This run uses the ASAP7 PDK with modified .lib files. The gates' delay, capacitance and power values were changed, so the results differ from those of the original ASAP7. The other PDK files (.lef, .gds, wire RC) are unchanged.

<file path="config.mk">
export PLATFORM = asap7
export DESIGN_NAME = mem_fill_seq
export DESIGN_NICKNAME = d
export VERILOG_FILES = /design/src/rtl/mem_fill_seq.sv
export SDC_FILE = /design/constraint.sdc
export NUM_CORES = 1
export LEC_CHECK = 0
export ABC_CLOCK_PERIOD_IN_PS = 809
export BC_NLDM_LIB_FILES = /design/modified/asap7sc7p5t_AO_RVT_FF_nldm_211120.lib /design/modified/asap7sc7p5t_INVBUF_RVT_FF_nldm_220122.lib /design/modified/asap7sc7p5t_OA_RVT_FF_nldm_211120.lib /design/modified/asap7sc7p5t_SIMPLE_RVT_FF_nldm_211120.lib /design/modified/asap7sc7p5t_SEQ_RVT_FF_nldm_220123.lib
export BUFFER_PORTS_ARGS = -buffer_cell BUFx2_ASAP7_75t_R
export CAP_MARGIN = 30
export CORE_UTILIZATION = 55
export CORNER = BC
export DETAILED_ROUTE_END_ITERATION = 16
export PLACE_DENSITY = 0.8
export SYNTH_ARGS = -nofsm -noshare
export SYNTH_HDL_FRONTEND = slang
export SYNTH_SLANG_ARGS = --single-unit
export TNS_END_PERCENT = 1
</file>
<file path="constraint.sdc">
# times in ps, capacitances in fF
create_clock -name clk -period 809 [get_ports clk]
set_input_delay 161.8 -clock clk [delete_from_list [all_inputs] [get_ports clk]]
set_output_delay 161.8 -clock clk [all_outputs]
set_load 2 [all_outputs]
</file>
<file path="src/rtl/mem_fill_seq.sv">
// mem_fill_seq: fills a run-time address range over the SPI memory command port, with optional read-back verify
// clk, rst_n (synchronous, active low); en run request (level, low aborts)
// start_addr/end_addr/fill_value/pattern_sel/verify_en: run config, sampled on run start
// mem_cmd/mem_en/mem_addr/mem_wdata: command out; mem_valid/mem_rdata: completion in
// busy/done/error/err_addr: run status
module mem_fill_seq #(
  parameter int ADDR_W = 6,
  parameter int DATA_W = 2,
  parameter int WREN_EVERY = 0
) (
  input  logic              clk,
  input  logic              rst_n,
  input  logic              en,
  input  logic [ADDR_W-1:0] start_addr,
  input  logic [ADDR_W-1:0] end_addr,
  input  logic [DATA_W-1:0] fill_value,
  input  logic              pattern_sel,
  input  logic              verify_en,
  output logic [1:0]        mem_cmd,
  output logic              mem_en,
  input  logic              mem_valid,
  output logic [ADDR_W-1:0] mem_addr,
  output logic [DATA_W-1:0] mem_wdata,
  input  logic [DATA_W-1:0] mem_rdata,
  output logic              busy,
  output logic              done,
  output logic              error,
  output logic [ADDR_W-1:0] err_addr
);
  localparam logic [1:0] CMD_WREN = 2'd1, CMD_WRITE = 2'd2, CMD_READ = 2'd3;
  typedef enum logic [1:0] {IDLE, WREN, WRITE, READ} state_t;
  state_t state, state_n;
  logic [ADDR_W-1:0] start_l, end_l, addr_n, err_addr_n;
  logic [DATA_W-1:0] fill_l;
  logic sel_l, verify_l, en_n, done_n, error_n, load, cpl, last;
  assign cpl = mem_en && mem_valid;
  assign last = mem_addr == end_l;
  assign mem_wdata = sel_l ? DATA_W'(mem_addr) : fill_l;
  assign busy = state != IDLE;
  assign mem_cmd = state == WREN ? CMD_WREN : state == WRITE ? CMD_WRITE : state == READ ? CMD_READ : 2'd0;
  always_ff @(posedge clk)
    if (!rst_n) begin
      state <= IDLE;
      mem_en <= 1'b0;
      mem_addr <= '0;
      done <= 1'b0;
      error <= 1'b0;
      err_addr <= '0;
      start_l <= '0;
      end_l <= '0;
      fill_l <= '0;
      sel_l <= 1'b0;
      verify_l <= 1'b0;
    end else begin
      state <= state_n;
      mem_en <= en_n;
      mem_addr <= addr_n;
      done <= done_n;
      error <= error_n;
      err_addr <= err_addr_n;
      if (load) begin
        start_l <= start_addr;
        end_l <= end_addr;
        fill_l <= fill_value;
        sel_l <= pattern_sel;
        verify_l <= verify_en;
      end
    end
  always_comb begin
    state_n = state;
    en_n = mem_en;
    addr_n = mem_addr;
    done_n = done;
    error_n = error;
    err_addr_n = err_addr;
    load = 1'b0;
    case (state)
      IDLE:
        if (!en) done_n = 1'b0;
        else if (!done) begin
          load = 1'b1;
          addr_n = start_addr;
          error_n = 1'b0;
          en_n = 1'b1;
          state_n = WREN;
        end
      WREN: if (cpl) state_n = WRITE;
      WRITE:
        if (cpl) begin
          if (last) begin
            addr_n = start_l;
            state_n = verify_l ? READ : IDLE;
            done_n = !verify_l;
          end else begin
            addr_n = mem_addr + 1'b1;
            if (WREN_EVERY != 0) state_n = WREN;
          end
        end
      READ:
        if (cpl) begin
          if (mem_rdata != mem_wdata) begin
            error_n = 1'b1;
            err_addr_n = mem_addr;
            state_n = IDLE;
            done_n = 1'b1;
          end else if (last) begin
            state_n = IDLE;
            done_n = 1'b1;
          end else addr_n = mem_addr + 1'b1;
        end
      default: state_n = IDLE;
    endcase
    // request handshake: drop after completion, re-raise only once mem_valid has fallen
    if (state != IDLE) begin
      if (cpl) en_n = 1'b0;
      else if (!mem_en && en && !mem_valid) en_n = 1'b1;
      // abort waits for any in-flight transaction before leaving
      if (!en && (cpl || !mem_en)) begin
        state_n = IDLE;
        done_n = 1'b0;
        en_n = 1'b0;
      end
    end
  end
endmodule

</file>
<file path="asap7_excerpts/config.mk">
# From asap7/config.mk (excerpt)
# A value set with ?= is a default, which the design's own settings replace.
export DONT_USE_CELLS          = *x1p*_ASAP7* *xp*_ASAP7*
export DONT_USE_CELLS          += SDF* ICG*
export IO_PLACER_H             ?= M4
export IO_PLACER_V             ?= M5
export MIN_ROUTING_LAYER       ?= M2
export MIN_CLK_ROUTING_LAYER   ?= M4
export MAX_ROUTING_LAYER       ?= M7
</file>
<file path="asap7_excerpts/tech.lef">
# From asap7/lef/asap7_tech_1x_201209.lef (excerpt)
LAYER M2
  TYPE ROUTING ;
  DIRECTION HORIZONTAL ;
  WIDTH 0.018 ;
  PITCH 0.045 0.036 ;
END M2
LAYER M3
  TYPE ROUTING ;
  DIRECTION VERTICAL ;
  PITCH 0.036 ;
  WIDTH 0.018 ;
END M3
LAYER M4
  TYPE ROUTING ;
  DIRECTION HORIZONTAL ;
  PITCH 0.048 ;
  WIDTH 0.024 ;
END M4
LAYER M5
  TYPE ROUTING ;
  DIRECTION VERTICAL ;
  PITCH 0.048 ;
  WIDTH 0.024 ;
END M5
LAYER M6
  TYPE ROUTING ;
  DIRECTION HORIZONTAL ;
  PITCH 0.064 ;
  WIDTH 0.032 ;
END M6
LAYER M7
  TYPE ROUTING ;
  DIRECTION VERTICAL ;
  PITCH 0.064 ;
  WIDTH 0.032 ;
  TYPE ROUTING ;
  DIRECTION VERTICAL ;
END M7
# From asap7/lef/asap7sc7p5t_28_R_1x_220121a.lef (excerpt)
SITE asap7sc7p5t
  CLASS CORE ;
  SIZE 0.054 BY 0.270 ;
END asap7sc7p5t
</file>
<file path="asap7_excerpts/setRC.tcl">
# From asap7/setRC.tcl (excerpt)
# kohm/um and fF/um, for estimates until the routed wires are extracted.
set_layer_rc -layer M2 -resistance 4.62311E-02 -capacitance 1.84542E-01
set_layer_rc -layer M3 -resistance 3.63251E-02 -capacitance 1.53955E-01
set_layer_rc -layer M4 -resistance 2.03083E-02 -capacitance 1.89434E-01
set_layer_rc -layer M5 -resistance 1.93005E-02 -capacitance 1.71593E-01
set_layer_rc -layer M6 -resistance 1.18619E-02 -capacitance 1.76146E-01
set_layer_rc -layer M7 -resistance 1.25311E-02 -capacitance 1.47030E-01
set_wire_rc -signal -resistance 3.23151E-02 -capacitance 1.73323E-01
set_wire_rc -clock -resistance 5.13971E-02 -capacitance 1.44549E-01
</file>
<file path="asap7_excerpts/modified/cells.lib">
/* modified .lib (not the original values) */
/* Excerpt of the modified library that the flow read. Cells: for some kinds of gate, the type with
   the most instances after synthesis of the first run. Some cells of the worst setup path after
   synthesis of the first run are included. Delay tables are given for some arcs of that path, cut
   to the rows and columns near its slews and loads. Of an arc's conditions, only those that set its
   delay on the path are kept. Further tables are examples, with their first few index points only.
   All files have the units and conditions of the first. Everything else is left out. */
/* /design/modified/asap7sc7p5t_AO_RVT_FF_nldm_211120.lib (modified) */
library (asap7sc7p5t_AO_RVT_FF_nldm_211120) {
  delay_model : table_lookup;
  capacitive_load_unit (1,ff);
  leakage_power_unit : "1pW";
  time_unit : "1ps";
  voltage_unit : "1V";
  input_threshold_pct_fall : 50;
  input_threshold_pct_rise : 50;
  nom_voltage : 0.77;
  output_threshold_pct_fall : 50;
  output_threshold_pct_rise : 50;
  slew_lower_threshold_pct_fall : 10;
  slew_lower_threshold_pct_rise : 10;
  slew_upper_threshold_pct_fall : 90;
  slew_upper_threshold_pct_rise : 90;
  lu_table_template (delay_template_7x7_x1) {
    variable_1 : input_net_transition;
    variable_2 : total_output_net_capacitance;
  }
  cell (AO21x1_ASAP7_75t_R) {
    area : 0.08748;
    leakage_power () {
      value : 118.922;
    }
    pin (Y) {
      direction : output;
      function : "(A1 * A2) + (B)";
      max_capacitance : 46.08;
      timing () {
        related_pin : "B";
        timing_sense : positive_unate;
        timing_type : combinational;
        when : "(!A1 * A2)";
        cell_fall (delay_template_7x7_x1) {
          index_1 ("5, 10");
          index_2 ("0.72, 1.44");
          values ( \
            "15.5853, 17.8557", \
            "16.7447, 19.0168" \
          );
        }
      }
    }
    pin (A1) {
      direction : input;
      capacitance : 0.421605;
    }
    pin (A2) {
      direction : input;
      capacitance : 0.431238;
    }
    pin (B) {
      direction : input;
      capacitance : 0.431435;
    }
  }
}
/* /design/modified/asap7sc7p5t_INVBUF_RVT_FF_nldm_220122.lib (modified) */
library (asap7sc7p5t_INVBUF_RVT_FF_nldm_211120) {
  lu_table_template (delay_template_7x7_x1) {
    variable_1 : input_net_transition;
    variable_2 : total_output_net_capacitance;
  }
  cell (BUFx2_ASAP7_75t_R) {
    area : 0.0729;
    leakage_power () {
      value : 114.812;
    }
    pin (Y) {
      direction : output;
      function : "A";
      max_capacitance : 92.16;
      timing () {
        related_pin : "A";
        timing_sense : positive_unate;
        timing_type : combinational;
        cell_fall (delay_template_7x7_x1) {
          index_1 ("5, 10, 20, 40");
          index_2 ("2.88, 5.76, 11.52, 23.04");
          values ( \
            "17.01, 21.1689, 28.7357, 43.4057", \
            "18.7972, 22.9241, 30.4886, 45.1748", \
            "22.2135, 26.3434, 33.8619, 48.5401", \
            "27.537, 31.8077, 39.425, 54.1219" \
          );
        }
      }
    }
    pin (A) {
      direction : input;
      capacitance : 0.450093;
    }
  }
  cell (INVx1_ASAP7_75t_R) {
    area : 0.04374;
    leakage_power () {
      value : 53.4906;
    }
    pin (Y) {
      direction : output;
      function : "!A";
      max_capacitance : 46.08;
      timing () {
        related_pin : "A";
        timing_sense : negative_unate;
        timing_type : combinational;
        cell_rise (delay_template_7x7_x1) {
          index_1 ("5, 10, 20");
          index_2 ("0.72, 1.44, 2.88");
          values ( \
            "7.77357, 10.7294, 16.5173", \
            "9.98574, 13.2463, 19.0082", \
            "13.1164, 17.4474, 24.2722" \
          );
        }
      }
    }
    pin (A) {
      direction : input;
      capacitance : 0.533298;
    }
  }
}
/* /design/modified/asap7sc7p5t_OA_RVT_FF_nldm_211120.lib (modified) */
library (asap7sc7p5t_OA_RVT_FF_nldm_211120) {
  lu_table_template (delay_template_7x7_x1) {
    variable_1 : input_net_transition;
    variable_2 : total_output_net_capacitance;
  }
  power_lut_template (power_template_7x7_x1) {
    variable_1 : input_transition_time;
    variable_2 : total_output_net_capacitance;
  }
  cell (OA211x2_ASAP7_75t_R) {
    area : 0.11664;
    leakage_power () {
      value : 125.252;
    }
    pin (Y) {
      direction : output;
      function : "(A1 * B * C) + (A2 * B * C)";
      max_capacitance : 92.16;
      timing () {
        related_pin : "B";
        timing_sense : positive_unate;
        timing_type : combinational;
        when : "(A1 * !A2 * C)";
        cell_rise (delay_template_7x7_x1) {
          index_1 ("10, 20");
          index_2 ("1.44, 2.88");
          values ( \
            "37.3884, 42.502", \
            "41.1888, 46.3033" \
          );
        }
      }
      internal_power () {
        related_pin : "C";
        when : "(!A1 * A2 * B)";
        rise_power (power_template_7x7_x1) {
          index_1 ("5, 10");
          index_2 ("1.44, 2.88");
          values ( \
            "0.307176, 0.315206", \
            "0.304328, 0.312086" \
          );
        }
      }
    }
    pin (A1) {
      direction : input;
      capacitance : 0.35717;
    }
    pin (A2) {
      direction : input;
      capacitance : 0.376477;
    }
    pin (B) {
      direction : input;
      capacitance : 0.288431;
    }
    pin (C) {
      direction : input;
      capacitance : 0.295192;
    }
  }
}
/* /design/modified/asap7sc7p5t_SIMPLE_RVT_FF_nldm_211120.lib (modified) */
library (asap7sc7p5t_SIMPLE_RVT_FF_nldm_250407) {
  lu_table_template (delay_template_7x7) {
    variable_1 : input_net_transition;
    variable_2 : total_output_net_capacitance;
  }
  power_lut_template (power_template_7x7) {
    variable_1 : input_transition_time;
    variable_2 : total_output_net_capacitance;
  }
  cell (AND3x1_ASAP7_75t_R) {
    area : 0.08748;
    cell_leakage_power : 76.0891;
    leakage_power () {
      value : 76.0891;
    }
    pin (Y) {
      direction : output;
      function : "(A * B * C)";
      max_capacitance : 46.08;
      timing () {
        related_pin : "A";
        timing_sense : positive_unate;
        timing_type : combinational;
        cell_rise (delay_template_7x7) {
          index_1 ("5, 10");
          index_2 ("0.72, 1.44, 2.88");
          values ( \
            "18.4396, 21.4365, 26.5538", \
            "19.9096, 22.8898, 27.9993" \
          );
        }
      }
    }
    pin (A) {
      direction : input;
      capacitance : 0.555324;
    }
    pin (B) {
      direction : input;
      capacitance : 0.52058;
    }
    pin (C) {
      direction : input;
      capacitance : 0.548604;
    }
  }
  cell (NAND2x1_ASAP7_75t_R) {
    area : 0.08748;
    cell_leakage_power : 72.2926;
    leakage_power () {
      value : 72.2926;
    }
    pin (Y) {
      direction : output;
      function : "(!A) + (!B)";
      max_capacitance : 46.08;
      timing () {
        related_pin : "B";
        timing_sense : negative_unate;
        timing_type : combinational;
        cell_rise (delay_template_7x7) {
          index_1 ("10, 20, 40");
          index_2 ("0.72, 1.44");
          values ( \
            "12.2521, 15.5687", \
            "15.7725, 20.1588", \
            "20.9276, 26.6743" \
          );
        }
      }
      internal_power () {
        related_pin : "B";
        rise_power (power_template_7x7) {
          index_1 ("5, 10");
          index_2 ("0.72, 1.44");
          values ( \
            "0.292661, 0.319973", \
            "0.266924, 0.29062" \
          );
        }
      }
    }
    pin (A) {
      direction : input;
      capacitance : 1.03582;
    }
    pin (B) {
      direction : input;
      capacitance : 1.03733;
    }
  }
  cell (NOR2x1_ASAP7_75t_R) {
    area : 0.08748;
    cell_leakage_power : 61.9284;
    leakage_power () {
      value : 61.9284;
    }
    pin (Y) {
      direction : output;
      function : "(!A * !B)";
      max_capacitance : 46.08;
      timing () {
        related_pin : "A";
        timing_sense : negative_unate;
        timing_type : combinational;
        cell_rise (delay_template_7x7) {
          index_1 ("5, 10");
          index_2 ("0.72, 1.44");
          values ( \
            "10.8458, 13.8654", \
            "12.7939, 15.91" \
          );
        }
      }
    }
    pin (A) {
      direction : input;
      capacitance : 0.882446;
    }
    pin (B) {
      direction : input;
      capacitance : 0.894394;
    }
  }
  cell (OR2x2_ASAP7_75t_R) {
    area : 0.08748;
    pin (Y) {
      direction : output;
      function : "(A) + (B)";
      max_capacitance : 92.16;
      timing () {
        related_pin : "B";
        timing_sense : positive_unate;
        timing_type : combinational;
        cell_fall (delay_template_7x7) {
          index_1 ("20, 40");
          index_2 ("1.44, 2.88, 5.76");
          values ( \
            "32.9844, 36.8607, 43.394", \
            "40.3157, 44.3333, 50.9865" \
          );
        }
      }
    }
    pin (A) {
      direction : input;
      capacitance : 0.528189;
    }
    pin (B) {
      direction : input;
      capacitance : 0.526279;
    }
  }
  cell (OR3x1_ASAP7_75t_R) {
    area : 0.08748;
    cell_leakage_power : 122.315;
    leakage_power () {
      value : 122.315;
    }
    pin (Y) {
      direction : output;
      function : "(A) + (B) + (C)";
      max_capacitance : 46.08;
    }
    pin (A) {
      direction : input;
      capacitance : 0.601399;
    }
    pin (B) {
      direction : input;
      capacitance : 0.564132;
    }
    pin (C) {
      direction : input;
      capacitance : 0.594567;
    }
  }
  cell (XNOR2x2_ASAP7_75t_R) {
    area : 0.16038;
    cell_leakage_power : 233.091;
    leakage_power () {
      value : 233.091;
    }
    pin (Y) {
      direction : output;
      function : "(A * B) + (!A * !B)";
      max_capacitance : 92.16;
      timing () {
        related_pin : "A";
        timing_sense : non_unate;
        timing_type : combinational;
        cell_rise (delay_template_7x7) {
          index_1 ("5, 10");
          index_2 ("1.44, 2.88, 5.76");
          values ( \
            "28.8221, 31.9738, 37.6322", \
            "30.4281, 33.5873, 39.24" \
          );
        }
      }
    }
    pin (A) {
      direction : input;
      capacitance : 0.919904;
    }
    pin (B) {
      direction : input;
      capacitance : 0.862189;
    }
  }
}
/* /design/modified/asap7sc7p5t_SEQ_RVT_FF_nldm_220123.lib (modified) */
library (asap7sc7p5t_SEQ_RVT_FF_nldm_220123) {
  lu_table_template (delay_template_7x7) {
    variable_1 : input_net_transition;
    variable_2 : total_output_net_capacitance;
  }
  power_lut_template (passive_power_template_7x1) {
    variable_1 : input_transition_time;
  }
  cell (DFFHQNx1_ASAP7_75t_R) {
    area : 0.2916;
    leakage_power () {
      value : 132.614;
    }
    pin (QN) {
      direction : output;
      function : "IQN";
      max_capacitance : 46.08;
      timing () {
        related_pin : "CLK";
        timing_sense : non_unate;
        timing_type : rising_edge;
        cell_rise (delay_template_7x7) {
          index_1 ("5, 10, 20");
          index_2 ("0.72, 1.44");
          values ( \
            "35.1051, 38.5696", \
            "36.7409, 40.1641", \
            "39.4074, 42.874" \
          );
        }
      }
    }
    pin (CLK) {
      direction : input;
      capacitance : 0.354967;
      internal_power () {
        when : "(!D * !QN)";
        fall_power (passive_power_template_7x1) {
          index_1 ("5, 10");
          values ( \
            "0.737237, 0.731286" \
          );
        }
      }
    }
    pin (D) {
      direction : input;
      capacitance : 0.422518;
    }
    ff (IQN,IQNN) {
      clocked_on : "CLK";
      next_state : "!D";
    }
  }
}
</file>
# results with the modified .lib
# After elaboration in Yosys (flattened, before gate mapping)
# Cells that the tools add are included.
# word_totals
reg_bits	33
inputBits	22
output_inout_bits	20
# classes
add_sub_neg	1
eq_ne	12
n_mux	48
reduce_logical	16
# op_table
op	count
$mux 6	7
$mux 2	15
$mux 1	22
$pmux 6 s3	1
$ne 2x2->1 const B	6
$pmux 2 s4	1
$reduce_and 7->1	1
$add 6x1->6 const B	1
$eq 6x6->1	1
$reduce_and 5->1	1
$eq 2x2->1 const B	2
$logic_and 1x1->1	4
$logic_not 1->1	4
$reduce_bool 2->1	2
$pmux 1 s3	1
$reduce_and 3->1	1
$reduce_bool 3->1	1
$eq 2x1->1 const B	1
$logic_not 2->1	1
$ne 2x1->1 const B	1
$ne 2x2->1	1
$pmux 1 s2	1
$logic_or 1x1->1	1

# Longest topological paths before layout
# Gate-level depths: netlist of the first run.
# depth
depth_word	7
mapped_depth	9
depth_no_buf	6

# Least setup slack after synthesis of the first run
# No wires, ideal clock.
# synth_path
path_kind	input port to flip-flop
from	input mem_valid
to	register err_addr[5]
arrival_time_ps	330.8
path_slack_ps	462.7
path_stages	8
n_path_buf	3
cell_sequence	NAND2x2 OR2x2 AO21x1 BUFx2 BUFx2 NAND2x1 OA211x2 BUFx2
# synth_between
elab_chain_cells	2
# synth_rtl
element	line	rtl
from (decl)	21	input logic mem_valid,
$logic_and 1x1->1	36	assign cpl = mem_en && mem_valid;
$reduce_and 3->1 (no source line)	-	
to (signal assigned)	60	err_addr <= err_addr_n;
to (decl)	28	output logic [ADDR_W-1:0] err_addr
# Every way passes these cells.
# A chain may end at the register's enable or synchronous reset.

# Worst setup path in the final report of the first run
# layout_path
from	register state[1]
to	output mem_cmd[1]
# layout_between
elab_chain_cells	4
elab_cells_between_ends	6
cone_classes	eq/ne: 3; mux: 3
# layout_rtl
element	line	rtl
from (decl)	32	state_t state, state_n;
from (signal assigned)	55	state <= state_n;
$eq 2x2->1	40	assign mem_cmd = state == WREN ? CMD_WREN : state == WRITE ? CMD_WRITE : state == READ ? CMD_READ : 2'd0;
$mux 2 (2 in series)	40	
$mux 2 (*)	40	
to (decl)	19	output logic [1:0] mem_cmd,
# Every way passes the cells marked *; elsewhere a longest branch is shown, timed or not.

# Cells and area after synthesis of the first run, for the excerpt's cell types
# synth_cells_by_type
lib_cell	count	total_area_um2
BUFx2	38	2.770
DFFHQNx1	33	9.623
NAND2x1	32	2.799
OA211x2	27	3.149
INVx1	24	1.050
AND3x1	12	1.050
AO21x1	12	1.050
XNOR2x2	7	1.123
OR3x1	4	0.350
NOR2x1	3	0.262
OR2x2	3	0.262
types not in the excerpt (17)	43	5.511
total	238	29.000

# Cell delays on the worst setup path before layout of the first run
# No wires, ideal clock.
# synth_path_start
path_kind	input port to flip-flop
port_arrival_ps	161.8
# synth_arcs
lib_cell	pins	edges	input_transition_ps	load_cap_fF	arc_delay_ps	out_arrival_ps
NAND2x2	B->Y	rise->fall	0.0	4.64	11.1	172.9
OR2x2	B->Y	fall->fall	24.9	0.43	32.0	205.0
AO21x1	B->Y	fall->fall	9.4	0.45	15.8	220.7
BUFx2	A->Y	fall->fall	6.2	4.60	19.9	240.7
BUFx2	A->Y	fall->fall	15.8	6.37	25.7	266.4
NAND2x1	B->Y	fall->rise	20.5	0.29	13.3	279.6
OA211x2	B->Y	rise->rise	16.0	0.45	36.1	315.8
BUFx2	A->Y	rise->rise	13.8	0.42	15.0	330.8
# synth_path_end
arrival_time_ps	330.8
t_required_ps	793.5
path_slack_ps	462.7

# results with the modified .lib
==> results by stage, run 1 <==
Flow run:
- Across the run, the number of max-cap violations was 0.

Clock network:
- The register clock-pin slew on the reported worst setup and hold paths is 18 ps.
- The CTS sink count is 33.
- The quantity of gates resized following cts is 0.
- The clock tree synthesis step divided the H-tree into 2 levels.
- The clock passes through at most 2 buffers.
- The later pin in the worst-skew pair is clocked with a latency of about 37 ps.
- The clock buffer count from CTS is 5.
- The number of buffers inserted by hold repair at cts is 0.
- The clock tree from TritonCTS is built.
- The root cell of the clock tree is BUFx2_ASAP7_75t_R.
- After clock tree synthesis, the setup repair step added 0 buffers.

Finish:
- The number of standard cells in the final layout excluding fillers is 295.
- The fraction of layout instances using a drive strength above 1 is 45.27%.
- The diode insertion count for antenna repair is 0.
- The layout has 295 filler cells.
- The area used by multi-input combinational logic is about 15 um2.
- The sequential cells in the finished layout cover a total of between 9 and 10 um2.
- In the final design database the tool counted 265 nets.
- The library cell used most frequently in the layout, excluding fill and tap cells, is BUFx2_ASAP7_75t_R.
- The area growth from synthesis to layout is 5.780%.
- In the layout the commonest cells are BUFx2_ASAP7_75t_R (47), DFFHQNx1_ASAP7_75t_R (33), NAND2x1_ASAP7_75t_R (32).

Route:
- For this block, wires on M2 add up to 186 um.
- The first detailed-routing pass took 4 iterations.
- Summing over every cut layer, the via total after detailed routing is 1,874.
- The sum of M3 wire segment lengths after detailed routing is roughly 210 um.
- After detailed routing, the number of vias per cell comes to 6.353.
- For this run, design rule violations remaining after detail routing come to 0.
- The residual antenna-violating net count after detailed routing is 0.
- The sum of M4 wire segment lengths after detailed routing is 35 um.
- The final layout contains routed wiring with a total length of between 400 and 500 um.
- The DRC marker count from the first detailed-route iteration is approximately 70.
- The average detailed-routed wire length per instance is about 1.5 um.

STA:
- For the pin with the worst max-slew slack, the measured transition is ~100 ps.
- The maximum clock rate is about 2700 MHz.
- The worst slew margin relative to its limit is 68.00%.
- Once routing completed, OpenROAD measured the worst setup slack at 441.8 ps.
- The count of endpoints failing hold in the final timing report was 0.
- Setup repair after global routing left no endpoint under its margin.
- The smallest clock period supported by the final layout is computed as ~370 ps.
- The total negative setup slack is 0 ps.
- The final max-slew violation count is 0.
- The clock arrives with about 2.5 ps of skew.
- The portion of the clock cycle consumed by the worst path in the final layout is 45.39%.
- Setup violations remaining at the end of the flow were counted as 0.
- The tightest hold path in the finished design has a slack of 51.98 ps.

Power and ir drop:
- The share of total power dissipated in sequential elements is between 50% and 60%.
- The combinational share of power is between 20% and 30%.
- The overall power consumption is between 100 and 150 uW.
- The internal power contribution is 106.4 uW.
- Summed over all nets, the switching power comes to ~33 uW.
- The worst-case IR drop observed on VDD is 0.8122 mV.
- The power density over the cells is 4555 nW/um2.
- Of the total power, the share spent switching nets is a little under a quarter.
- In this run, the clock network consumes around 22% of the power.
- In this run the static leakage power is 22.21 nW.

Floorplanning:
- The I/O pin total is 42.
- Once the floorplan was initialized, standard cells occupied a little under three fifths of the core.
- The floorplan has 26 rows.
- The area of the placeable core is 50.42 um2.
- The floorplan step defined a die boundary enclosing 85.77 um2.
- The die extent in y is 9.261 um.
- The floorplan step set the die width to 9.261 um.

Logic synthesis:
- For this run, the number of Yosys warnings is 1.
- The count of unique library cells instantiated by Yosys is 28.
- The portion of the post-synthesis area used by sequential elements is about 33%.
- Synthesis inferred 33 register bits.
- The biggest area consumer among synthesized cells is DFFHQNx1_ASAP7_75t_R.
- The number of nets handed over by synthesis was 260.
- The per-instance average area after synthesis is around 0.12 um2.
- Counting every instance in the synthesized netlist gives 238.
- The top-area cell type share of the netlist area is roughly 33%.
- The netlist area before placement is just under 30 um2.
- Ranked by total cell area, the synthesized netlist is headed by DFFHQNx1_ASAP7_75t_R (33%), OA211x2_ASAP7_75t_R (11%), NAND2x1_ASAP7_75t_R (9.7%).

Worst setup path:
- STA classifies the critical path endpoint as a primary output.
- At the worst endpoint, the required time is roughly 650 ps.
- The startpoint type of the worst setup path is a flop.
- By startpoint and endpoint, the worst setup path is classified as flop to primary output.
- Data on the critical path arrives at its endpoint at between 200 and 250 ps.
- The maximum net fanout on the critical path is 12.

Global routing:
- Global routing used 6.765% of the available tracks.
- The first-pass GRT wire length is roughly 750 um.
- Entering global routing, the biggest net connects 36 pins.
- The number of global-route vias before repair is roughly 1,700.
- After global routing the overflow that remains totals 0.

Place:
- In this run, placement finished with an instance count of roughly 290.
- The weighted congestion at the end of routability-driven global placement is just under 0.5.
- The count of input and output buffers is slightly above 40.
- Detailed placement ended at an HPWL of ~340 um.
- OpenSTA, run right after detailed placement, puts the worst setup slack at around 400 ps.

Min path:
- The path category of the worst min-delay check is flop to flop.

Status:
- The run finished with clean final reports.
-- worst paths after layout --
kind                                           from                       end  slack (ps)  depth (start not counted)
worst max-delay path            state[1]$_SDFF_PN0_                mem_cmd[1]         442                          2
worst min-delay path             error$_SDFFE_PN0P_        error$_SDFFE_PN0P_          52                          2
worst max register to register  state[1]$_SDFF_PN0_  mem_addr[1]$_SDFFE_PN0P_         486                          6
worst min register to register   error$_SDFFE_PN0P_        error$_SDFFE_PN0P_          52                          2
-- cell usage after synthesis --
library cell / number
BUFx3_ASAP7_75t_R: 2
XOR2x2_ASAP7_75t_R: 3
OR2x2_ASAP7_75t_R: 3
AND2x2_ASAP7_75t_R: 3
OA21x2_ASAP7_75t_R: 9
BUFx6f_ASAP7_75t_R: 4
NAND3x2_ASAP7_75t_R: 1
NAND2x1_ASAP7_75t_R: 32
BUFx2_ASAP7_75t_R: 38
NOR2x1_ASAP7_75t_R: 3
AND4x1_ASAP7_75t_R: 1
AO31x2_ASAP7_75t_R: 2
OR3x1_ASAP7_75t_R: 4
AND3x1_ASAP7_75t_R: 12
XNOR2x2_ASAP7_75t_R: 7
OR4x1_ASAP7_75t_R: 2
OAI21x1_ASAP7_75t_R: 3
XNOR2x1_ASAP7_75t_R: 1
AO32x1_ASAP7_75t_R: 4
INVx2_ASAP7_75t_R: 1
NAND2x2_ASAP7_75t_R: 4
NAND3x1_ASAP7_75t_R: 1
DFFHQNx1_ASAP7_75t_R: 33
AND4x2_ASAP7_75t_R: 1
AO21x1_ASAP7_75t_R: 12
INVx1_ASAP7_75t_R: 24
OR5x1_ASAP7_75t_R: 1
OA211x2_ASAP7_75t_R: 27
-- metal layers --
layer | share of wire [%] | up-vias | GRT usage (%)
M1 | - | 773 | -
M2 | 41 | 977 | 15.73
M3 | 46 | 94 | 11.79
M4 | 7.8 | 30 | 2.833
M5 | 5.1 | 0 | 3.008
M6 | 0 | 0 | 0
M7 | 0 | - | 0
-- stage by stage --
step / instance area, um2 / utilization [%]
2_1_floorplan: 29.00 / -
3_3_place_gp: 30.06 / 59.63
3_5_place_dp: 30.06 / 59.63
4_1_cts: 30.68 / 60.84
5_1_grt: 30.68 / 60.84
6_report: 30.68 / 60.84
-- sequential cells by signal, summed over array words and instances, names as in the netlist, 2 cells and up --
signal    count
end_l         6
err_addr      6
mem_addr      6
start_l       6
fill_l        2
state         2
-- worst max-delay path, stage by stage, from the launching register on --
cell and delay, ps:
DFFHQNx1_ASAP7_75t_R 68, INVx1_ASAP7_75t_R 64, BUFx2_ASAP7_75t_R 35
-- power groups by stage --
stage | clock, mW | sequential (mW) | combinational, mW
global route | 0.0335 | 0.0704 | 0.0397
finish | 0.0313 | 0.0702 | 0.0382
global placement | 0 | 0.0724 | 0.0379
CTS | 0.0317 | 0.0702 | 0.0383
floorplan | 0 | 0.0713 | 0.0374
detailed placement | 0 | 0.0723 | 0.0382
-- cell type report --
class                   instances  area share [%]
clock buffers                   7           1.996
inverters                      25           3.612
multi-input cells             136           48.05
flip-flops and latches         33           31.37
well taps                      52           4.943
repair buffers                 42           10.03
-- cell families (layout without fill, tap and decap cells) --
family	after synthesis	in the layout	share of synthesized area [%]
buf+inv	69	74	15.99
simple gates	68	68	22.62
compound gates	57	57	22.07
flops	33	33	33.18
xor+xnor	11	11	6.134
(Power assumes the default switching activity.)
==> run 2, diff against run 1 <==
--- a/config.mk
+++ b/config.mk
@@ -5,14 +5,15 @@
 export SDC_FILE = /design/constraint.sdc
 export NUM_CORES = 1
 export LEC_CHECK = 0
-export ABC_CLOCK_PERIOD_IN_PS = 809
+export ABC_AREA = 1
+export ABC_CLOCK_PERIOD_IN_PS = 310
 export BC_NLDM_LIB_FILES = /design/modified/asap7sc7p5t_AO_RVT_FF_nldm_211120.lib /design/modified/asap7sc7p5t_INVBUF_RVT_FF_nldm_220122.lib /design/modified/asap7sc7p5t_OA_RVT_FF_nldm_211120.lib /design/modified/asap7sc7p5t_SIMPLE_RVT_FF_nldm_211120.lib /design/modified/asap7sc7p5t_SEQ_RVT_FF_nldm_220123.lib
 export BUFFER_PORTS_ARGS = -buffer_cell BUFx2_ASAP7_75t_R
 export CAP_MARGIN = 30
-export CORE_UTILIZATION = 55
+export CORE_UTILIZATION = 51
 export CORNER = BC
 export DETAILED_ROUTE_END_ITERATION = 16
-export PLACE_DENSITY = 0.8
+export PLACE_DENSITY = 0.77
 export SYNTH_ARGS = -nofsm -noshare
 export SYNTH_HDL_FRONTEND = slang
 export SYNTH_SLANG_ARGS = --single-unit
==> constraint.sdc (replaced) <==
# times in ps, capacitances in fF
create_clock -name clk -period 310 [get_ports clk]
set_input_delay 62 -clock clk [delete_from_list [all_inputs] [get_ports clk]]
set_output_delay 62 -clock clk [all_outputs]
set_load 2 [all_outputs]
# results with the modified .lib
==> results by stage, run 2 <==
Floorplanning:
- The area of the die is between 90 and 100 um2.
- The I/O pin total is 42.
- The horizontal extent of the die is approximately 9.9 um.
- The die extent in y is between 9 and 10 um.
- The initial core utilization is a little over half.
- After floorplanning, the core was divided into 29 placement rows.
- The total area inside the core boundary comes to roughly 62 um2.

Worst setup path:
- The worst setup path is of the flop to flop kind.
- The worst reg2reg path startpoint is state[1]$_SDFF_PN0_.
- The cell with the largest stage delay on the worst path is DFFHQNx1_ASAP7_75t_R.
- The critical path goes through NOR2x1 -> INVx1 -> AOI21x1 -> INVx2 -> AOI21x1 -> AOI211x1.
- In this design, the critical path's most frequently occurring cell is AOI21x1_ASAP7_75t_R.
- The arrival time reported for the critical path endpoint is between 200 and 300 ps.
- The worst setup path is captured at a flop.
- The largest single stage delay on the critical path is 70 ps.
- The maximum net fanout on the critical path is 15.
- The data required time of the critical path is approximately 340 ps.
- STA classifies the critical path startpoint as a flop.
- The worst setup path startpoint is state[1]$_SDFF_PN0_.

Route:
- The sum of routed wire segments on M2 is roughly 210 um.
- The first detailed-routing pass ran for 3 iterations.
- After detailed routing, no signal wire sits above M5.
- The count of nets left with antenna violations once routing finished came out at 0.
- The DRC marker count from the first detailed-route iteration is 28.
- The mean number of vias per cell is approximately 6.2.
- The average detailed-routed wire length per instance is ~1.5 um.
- The total vias in the final route is between 2,000 and 2,500.
- For this run, design rule violations remaining after detail routing come to 0.
- The wire length reported by the detailed router is 528 um.
- The sum of M3 wire segment lengths after detailed routing is around 250 um.
- Detailed routing placed a total of roughly 48 um of wire on M4.

Clock network:
- The register clock-pin slew on the reported worst setup and hold paths is roughly 21 ps.
- The quantity of gates resized following cts is 0.
- Buffers added to address setup during post-CTS repair amount to 0.
- The number of H-tree levels is 2.
- The clock buffer count from CTS is 5.
- TritonCTS built the clock tree.
- The number of buffers inserted by hold repair at cts is 0.
- CTS saw 33 sinks.
- The tree is rooted in a BUFx2_ASAP7_75t_R.
- The later pin in the worst-skew pair is clocked with a latency of 38 ps.
- Counting along the longest clock path gives a buffer depth of 2.

Logic synthesis:
- The post-synthesis sequential element count is 33.
- The top-area cell type share of the netlist area is between 20% and 30%.
- DFFHQNx1_ASAP7_75t_R takes more of the synthesized area than any other cell.
- The number of instances in the synthesized netlist is between 200 and 300.
- In the synthesized netlist the async set-or-reset flop fraction comes to 0%.
- The synthesized netlist contains 29 unique library cells.
- Counting every net in the synthesized netlist gives about 280.
- Summing the sequential cell areas from Yosys gives 29.93% of the chip area.
- The synthesized-area fraction occupied by ao, oa, aoi and oai cells is 37.96%.
- By count the netlist is led by AOI21x1_ASAP7_75t_R (41), INVx1_ASAP7_75t_R (36), DFFHQNx1_ASAP7_75t_R (33), BUFx2_ASAP7_75t_R (25), OA21x2_ASAP7_75t_R (24).
- Among all flip-flop cells after synthesis, the most frequent one is DFFHQNx1_ASAP7_75t_R.
- Of the total synthesized cell area, the portion taken by XOR and XNOR cells is 3.492%.
- For this run, the number of Yosys warnings is 1.
- By instance count, the leading cell after synthesis is AOI21x1_ASAP7_75t_R.
- The fraction of the mapped netlist area in adder cells is 0%.
- Sorting the synthesized cells by area gives the leading types as DFFHQNx1_ASAP7_75t_R (30%), AOI21x1_ASAP7_75t_R (15%), AOI211x1_ASAP7_75t_R (8.7%).
- After synthesis, the largest family of logic cells by area is compound AO/OA/AOI/OAI gates.
- In this run the cell area of the synthesized design comes to about 32 um2.
- The synthesized netlist devotes between 10% and 20% of its cell area to simple gates.
- A synthesized cell averages between 0.1 and 0.15 um2.

Finish:
- The fraction of layout instances using a drive strength above 1 is just under 40%.
- The library cells used most frequently in the layout, excluding fill and tap cells, are BUFx2_ASAP7_75t_R (47), AOI21x1_ASAP7_75t_R (41), INVx1_ASAP7_75t_R (36).
- Relative to the synthesized area, the layout overhead comes to 10.29%.
- The most common cell after layout, fill and taps aside is BUFx2_ASAP7_75t_R.
- At the end of the flow, the number of nets in the layout was 305.
- 0 antenna diodes ended up in the layout.

Status:
- The flow ran to the end, and the final reports show no timing, DRC or antenna violations.

Min path:
- The path category of the worst min-delay check is flop to flop.
- The hold path startpoint is err_addr[2]$_SDFFE_PN0P_.

STA:
- At the pin with the least slew margin, the transition time is roughly 94 ps.
- The worst hold slack across all endpoints is slightly above 40 ps.
- The final critical path takes up a little over 80% of the cycle.
- Based on the critical path, the design can be clocked at up to around 4000 MHz.
- The count of endpoints failing hold in the final timing report is 0.
- The worst slew margin relative to its limit is between 70% and 80%.
- The worst-case setup margin in the final layout is 58.79 ps.
- Summed over all failing endpoints, the final setup total negative slack is 0 ps.
- The total setup violations reported at the end of the flow is 0.
- Setup repair after global routing left no endpoint under its margin.
- The worst path in the final design needs a cycle of approximately 250 ps, including I/O delays and setup.
- The final max-slew violation count came to 0.
- The final worst clock skew is about 2.4 ps.

Power and ir drop:
- The overall power consumption is approximately 380 uW.
- The static leakage is ~23 nW.
- IR analysis of the VDD net gives a maximum drop of between 1.5 and 2 mV.
- In this run the power density over the cells is approximately 11,000 nW/um2.

Global routing:
- Entering global routing, the biggest net connects 28 pins.
- Across every metal layer, demand over resource in global routing totals 7.024%.
- The first-pass GRT wire length is between 800 and 900 um.
- For this run the aggregate overflow at the end of global routing stands at 0.
- The number of global-route vias before repair is around 2,000.

Place:
- The placement-stage worst setup slack is between 60 and 70 ps.
- Detailed placement ended at an HPWL of between 400 and 500 um.
- The congestion estimate from routability-driven global placement came to 0.5347.
- In this run the tool buffered the top-level ports with 41 buffer cells.

Flow run:
- The max capacitance violation total is 0.
## run 2: cell types whose count changed after synthesis, sizes merged, moves of 5 or more
cell | previous run | this run
AOI21 | 0 | 41
NAND2 | 36 | 7
OA21 | 9 | 24
NOR2 | 3 | 13
AOI211 | 0 | 16
XNOR2 | 8 | 0
AO21 | 12 | 6
AND3 | 12 | 17
OA211 | 27 | 1
INV | 25 | 47
BUF | 44 | 29
AND2 | 3 | 10
## run 2: metal layers
| metal | GRT usage, % | vias to the layer above |
|---|---|---|
| M7 | 0 | - |
| M6 | 0 | 0 |
| M5 | 2.373 | 0 |
| M4 | 2.895 | 24 |
| M3 | 13.11 | 107 |
| M2 | 16.01 | 1110 |
| M1 | - | 891 |
## run 2: worst paths after layout
check,cells past startpoint,slack (ps),to
max reg2reg,6,59,mem_addr[2]$_SDFFE_PN0P_
min reg2reg,1,41,err_addr[2]$_SDFFE_PN0P_
min,1,41,err_addr[2]$_SDFFE_PN0P_
max,6,59,mem_addr[2]$_SDFFE_PN0P_
## run 2: layout make-up
cell class,instances,area [um2]
inverter,47,2.274
multi-input combinational,152,17.93
clock buffer,7,0.6124
tap,58,1.691
fill,340,26.27
clock inverter,1,0.07290
timing repair buffer,44,3.251
sequential,33,9.623
## run 2: kinds of logic after synthesis
family / count (synthesis)
xor gates and xnor gates: 7
DFF: 33
buffers and inverters: 76
and+or+nand+nor: 49
AOI/OAI and AO/OA: 96
## run 2: stage by stage
step                      cell area [um2]  std cells  util (%)
after CTS                           35.46        342     57.44
after floorplan                     32.15        261         -
after global routing                35.46        342     57.44
after detailed placement            34.77        334     56.33
final                               35.46        342     57.44
after global placement              34.77        334     56.33
## run 2: critical path: cells and delay by family (launching register included)
kind / cells / cell delay [ps]
simple gates: 1 / 45
flops: 1 / 70
compound gates: 3 / 54
buf+inv: 2 / 66
## run 2: power by group
group	switching [mW]	internal (mW)
logic	0.0463	0.0609
registers	0.0101	0.174
clock network	0.0441	0.0457
total	0.101	0.281
==> run 3, diff against run 2 <==
--- a/config.mk
+++ b/config.mk
@@ -6,14 +6,14 @@
 export NUM_CORES = 1
 export LEC_CHECK = 0
 export ABC_AREA = 1
-export ABC_CLOCK_PERIOD_IN_PS = 310
+export ABC_CLOCK_PERIOD_IN_PS = 260
 export BC_NLDM_LIB_FILES = /design/modified/asap7sc7p5t_AO_RVT_FF_nldm_211120.lib /design/modified/asap7sc7p5t_INVBUF_RVT_FF_nldm_220122.lib /design/modified/asap7sc7p5t_OA_RVT_FF_nldm_211120.lib /design/modified/asap7sc7p5t_SIMPLE_RVT_FF_nldm_211120.lib /design/modified/asap7sc7p5t_SEQ_RVT_FF_nldm_220123.lib
 export BUFFER_PORTS_ARGS = -buffer_cell BUFx2_ASAP7_75t_R
 export CAP_MARGIN = 30
-export CORE_UTILIZATION = 51
+export CORE_UTILIZATION = 55
 export CORNER = BC
 export DETAILED_ROUTE_END_ITERATION = 16
-export PLACE_DENSITY = 0.77
+export PLACE_DENSITY = 0.79
 export SYNTH_ARGS = -nofsm -noshare
 export SYNTH_HDL_FRONTEND = slang
 export SYNTH_SLANG_ARGS = --single-unit
==> constraint.sdc (replaced) <==
# times in ps, capacitances in fF
create_clock -name clk -period 260 [get_ports clk]
set_input_delay 52 -clock clk [delete_from_list [all_inputs] [get_ports clk]]
set_output_delay 52 -clock clk [all_outputs]
set_load 2 [all_outputs]
# results with the modified .lib
==> results by stage, run 3 (same netlist as run 2, synthesis figures left out) <==
Flow run:
- The max capacitance violation total is 0.

Worst setup path:
- In this run the worst setup path begins at sel_l$_SDFFE_PN0P_.
- The worst reg2reg path startpoint is sel_l$_SDFFE_PN0P_.
- The worst reg2reg path depth is 7.
- STA puts the critical path data required time at around 290 ps.
- The endpoint of the lowest-slack register-to-register path is mem_addr[2]$_SDFFE_PN0P_.
- The worst setup path is of the flop to flop kind.
- For the worst setup path, the data arrival time is approximately 250 ps.
- The worst setup path is launched from a flop.
- For flop-to-flop paths, the worst setup slack is around 31 ps.
- Of all nets on the critical path, the largest fanout is 10.
- STA classifies the critical path endpoint as a flop.

Place:
- In this run the cell area measured after placement is ~35 um2.
- The count of input and output buffers is between 40 and 50.
- Detailed placement ended at an HPWL of between 400 and 500 um.
- The number of cells in the design after placement is roughly 340.
- Timing analysis after detailed placement gives a worst setup slack of approximately 29 ps.
- The congestion estimate from routability-driven global placement came to approximately 0.52.

Clock network:
- Post-CTS timing repair inserted 0 buffers for setup.
- The number of buffers inserted by hold repair at cts is 0.
- At the later pin of the worst-skew pair, clock insertion delay measures 38 ps.
- The clock tree from TritonCTS is built.
- The clock buffer count from CTS is 5.
- The register clock-pin slew on the reported worst setup and hold paths is 21 ps.
- In this run, post-CTS repair resized a total of 0 instances.
- Clock tree synthesis selected as its root buffer the cell BUFx2_ASAP7_75t_R.
- The longest clock path from root to sink contains 2 buffers.
- The number of H-tree levels is 2.
- The tree built by TritonCTS fans out to 33 sinks.

STA:
- The final critical delay including setup and external delays is 228.8 ps.
- The count of endpoints failing hold in the final timing report was 0.
- Setup repair after global routing left no endpoint under its margin.
- The maximum clock rate is roughly 4400 MHz.
- The final max-slew violation count is 0.
- For the final routed database, the setup TNS stands at 0 ps.
- The worst slew margin relative to its limit is between 70% and 80%.
- Final hold analysis gives a worst-case slack of roughly 38 ps.
- The slew at the pin with the worst max-slew slack is 95.08 ps.
- Setup slack on the critical path of the routed design comes to just over 30 ps.
- The portion of the clock cycle consumed by the worst path in the final layout is between 80% and 90%.
- Setup violations remaining at the end of the flow were counted as 0.
- Clock skew on the completed layout was measured at between 2 and 3 ps.

Finish:
- After routing the design area is about 36 um2.
- The most common cell after layout, fill and taps aside is BUFx2_ASAP7_75t_R.
- The filler cells instantiated in the layout total 328.
- The library cells used most frequently in the layout, excluding fill and tap cells, are BUFx2_ASAP7_75t_R (46), AOI21x1_ASAP7_75t_R (41), INVx1_ASAP7_75t_R (36).
- The number of nets in the finished design is about 310.
- The diode insertion count for antenna repair is 0.
- Relative to the synthesized area, the layout overhead comes to 11.75%.
- The number of standard cells in the final layout excluding fillers is around 340.
- The fraction of layout instances using a drive strength above 1 is about two fifths.
- Summing all multi-input logic gate instances after layout gives 17.93 um2.
- The sequential cells in the finished layout cover a total of 9.623 um2.
- The core utilization of the finished layout is between 60% and 70%.

Global routing:
- Entering global routing, the biggest net connects 27 pins.
- The number of global-route vias before repair is 2,099.
- The total congestion overflow is 0.
- The overall global routing resource usage is 7.674%.
- The first-pass GRT wire length is 890 um.

Power and ir drop:
- The sequential share of power is ~45%.
- The static leakage is around 24 nW.
- After layout, the design draws a total of between 400 and 500 uW.
- Cell internal power was estimated by the tool at between 300 and 400 uW.
- The clock network power share is between 20 and 30%.
- Net switching is 24.24% of the power.
- The worst voltage drop across the vdd grid is about 3.6 mV.
- The net switching power is 119.2 uW.
- Combinational logic is responsible for 26.0% of the overall power.
- The power density over the cells is 13,690 nW/um2.

Route:
- The iteration count of the initial detailed-routing pass is 2.
- The wire length reported by the detailed router is around 530 um.
- Detailed routing placed a total of roughly 54 um of wire on M4.
- The number of remaining DRC errors is 0.
- Using the TritonRoute via totals, the vias-per-cell ratio works out to ~6.3.
- The sum of M3 wire segment lengths after detailed routing is 248 um.
- The residual antenna-violating net count after detailed routing is 0.
- The total vias in the final route is between 2,000 and 2,500.
- In this run, the number of DRC markers left after iteration 0 of detailed routing was 39.
- The sum of routed wire segments on M2 is approximately 200 um.
- After detailed routing, the average wire length per cell comes to about 1.5 um.

Min path:
- The worst hold path belongs to the class primary input to flop.
- The worst hold path was traced through 2 stages.
- The startpoint identified for the worst hold timing path is verify_en.
- The terminating pin of the worst hold path is verify_l$_SDFFE_PN0P_.

Floorplanning:
- The die is 9.645 um wide.
- The area of the die is 93.03 um2.
- The die extent in y is 9.645 um.
- The number of core rows is 28.
- Once the floorplan was initialized, standard cells occupied 55.85% of the core.
- The area of the placeable core is approximately 58 um2.
- During I/O placement, the number of pins put on the boundary was between 40 and 50.

Status:
- The flow ran to the end, and the final reports show no timing, DRC or antenna violations.
==> run 3: changes by cell type in the layout (fill, tap and decap cells not counted), sizes merged <==
| cell | delta |
|---|---|
| BUF | +4 |
| INV | -1 |
==> run 3: worst max-delay path by stage <==
| stage | slack (ps) | cells past startpoint | to |
|---|---|---|---|
| 4_1_cts | 32 | 7 | mem_addr[2]$_SDFFE_PN0P_ |
| 3_3_place_gp | 35 | 8 | mem_addr[1]$_SDFFE_PN0P_ |
| 6_report | 31 | 7 | mem_addr[2]$_SDFFE_PN0P_ |
| 5_1_grt | 21 | 7 | mem_addr[2]$_SDFFE_PN0P_ |
| 3_5_place_dp | 29 | 8 | mem_addr[4]$_SDFFE_PN0P_ |
| 2_1_floorplan | 58 | 9 | mem_addr[3]$_SDFFE_PN0P_ |
==> run 3: routing by layer <==
metal  GRT usage [%]  part of all wire, %  up-vias
M1                 -                    -      897
M2             16.22                   37     1128
M3             15.01                   47      107
M4             3.175                   10       26
M5             3.075                  5.1        0
M6                 0                    0        0
M7                 0                    0        -
==> run 3: power groups by stage <==
stage	combinational, mW	sequential [mW]	clock [mW]
floorplan	0.121	0.222	0
global placement	0.128	0.227	0
detailed placement	0.128	0.227	0
CTS	0.129	0.220	0.146
global route	0.135	0.221	0.151
finish	0.128	0.220	0.144
==> run 3: layout make-up <==
type                    count  area share (%)
well taps                  56           4.545
flip-flops and latches     33           26.79
inverters                  47           6.331
repair buffers             47           9.781
clock buffers               8           2.638
multi-input cells         152           49.92
==> run 3: critical path: stages (launching register included) <==
cell                  delay [ps]
DFFHQNx1_ASAP7_75t_R          61
INVx3_ASAP7_75t_R             16
NAND2x2_ASAP7_75t_R           18
AND3x1_ASAP7_75t_R            29
NOR2x1_ASAP7_75t_R            14
AOI21x1_ASAP7_75t_R           31
AOI211x1_ASAP7_75t_R          31
AOI211x1_ASAP7_75t_R          15
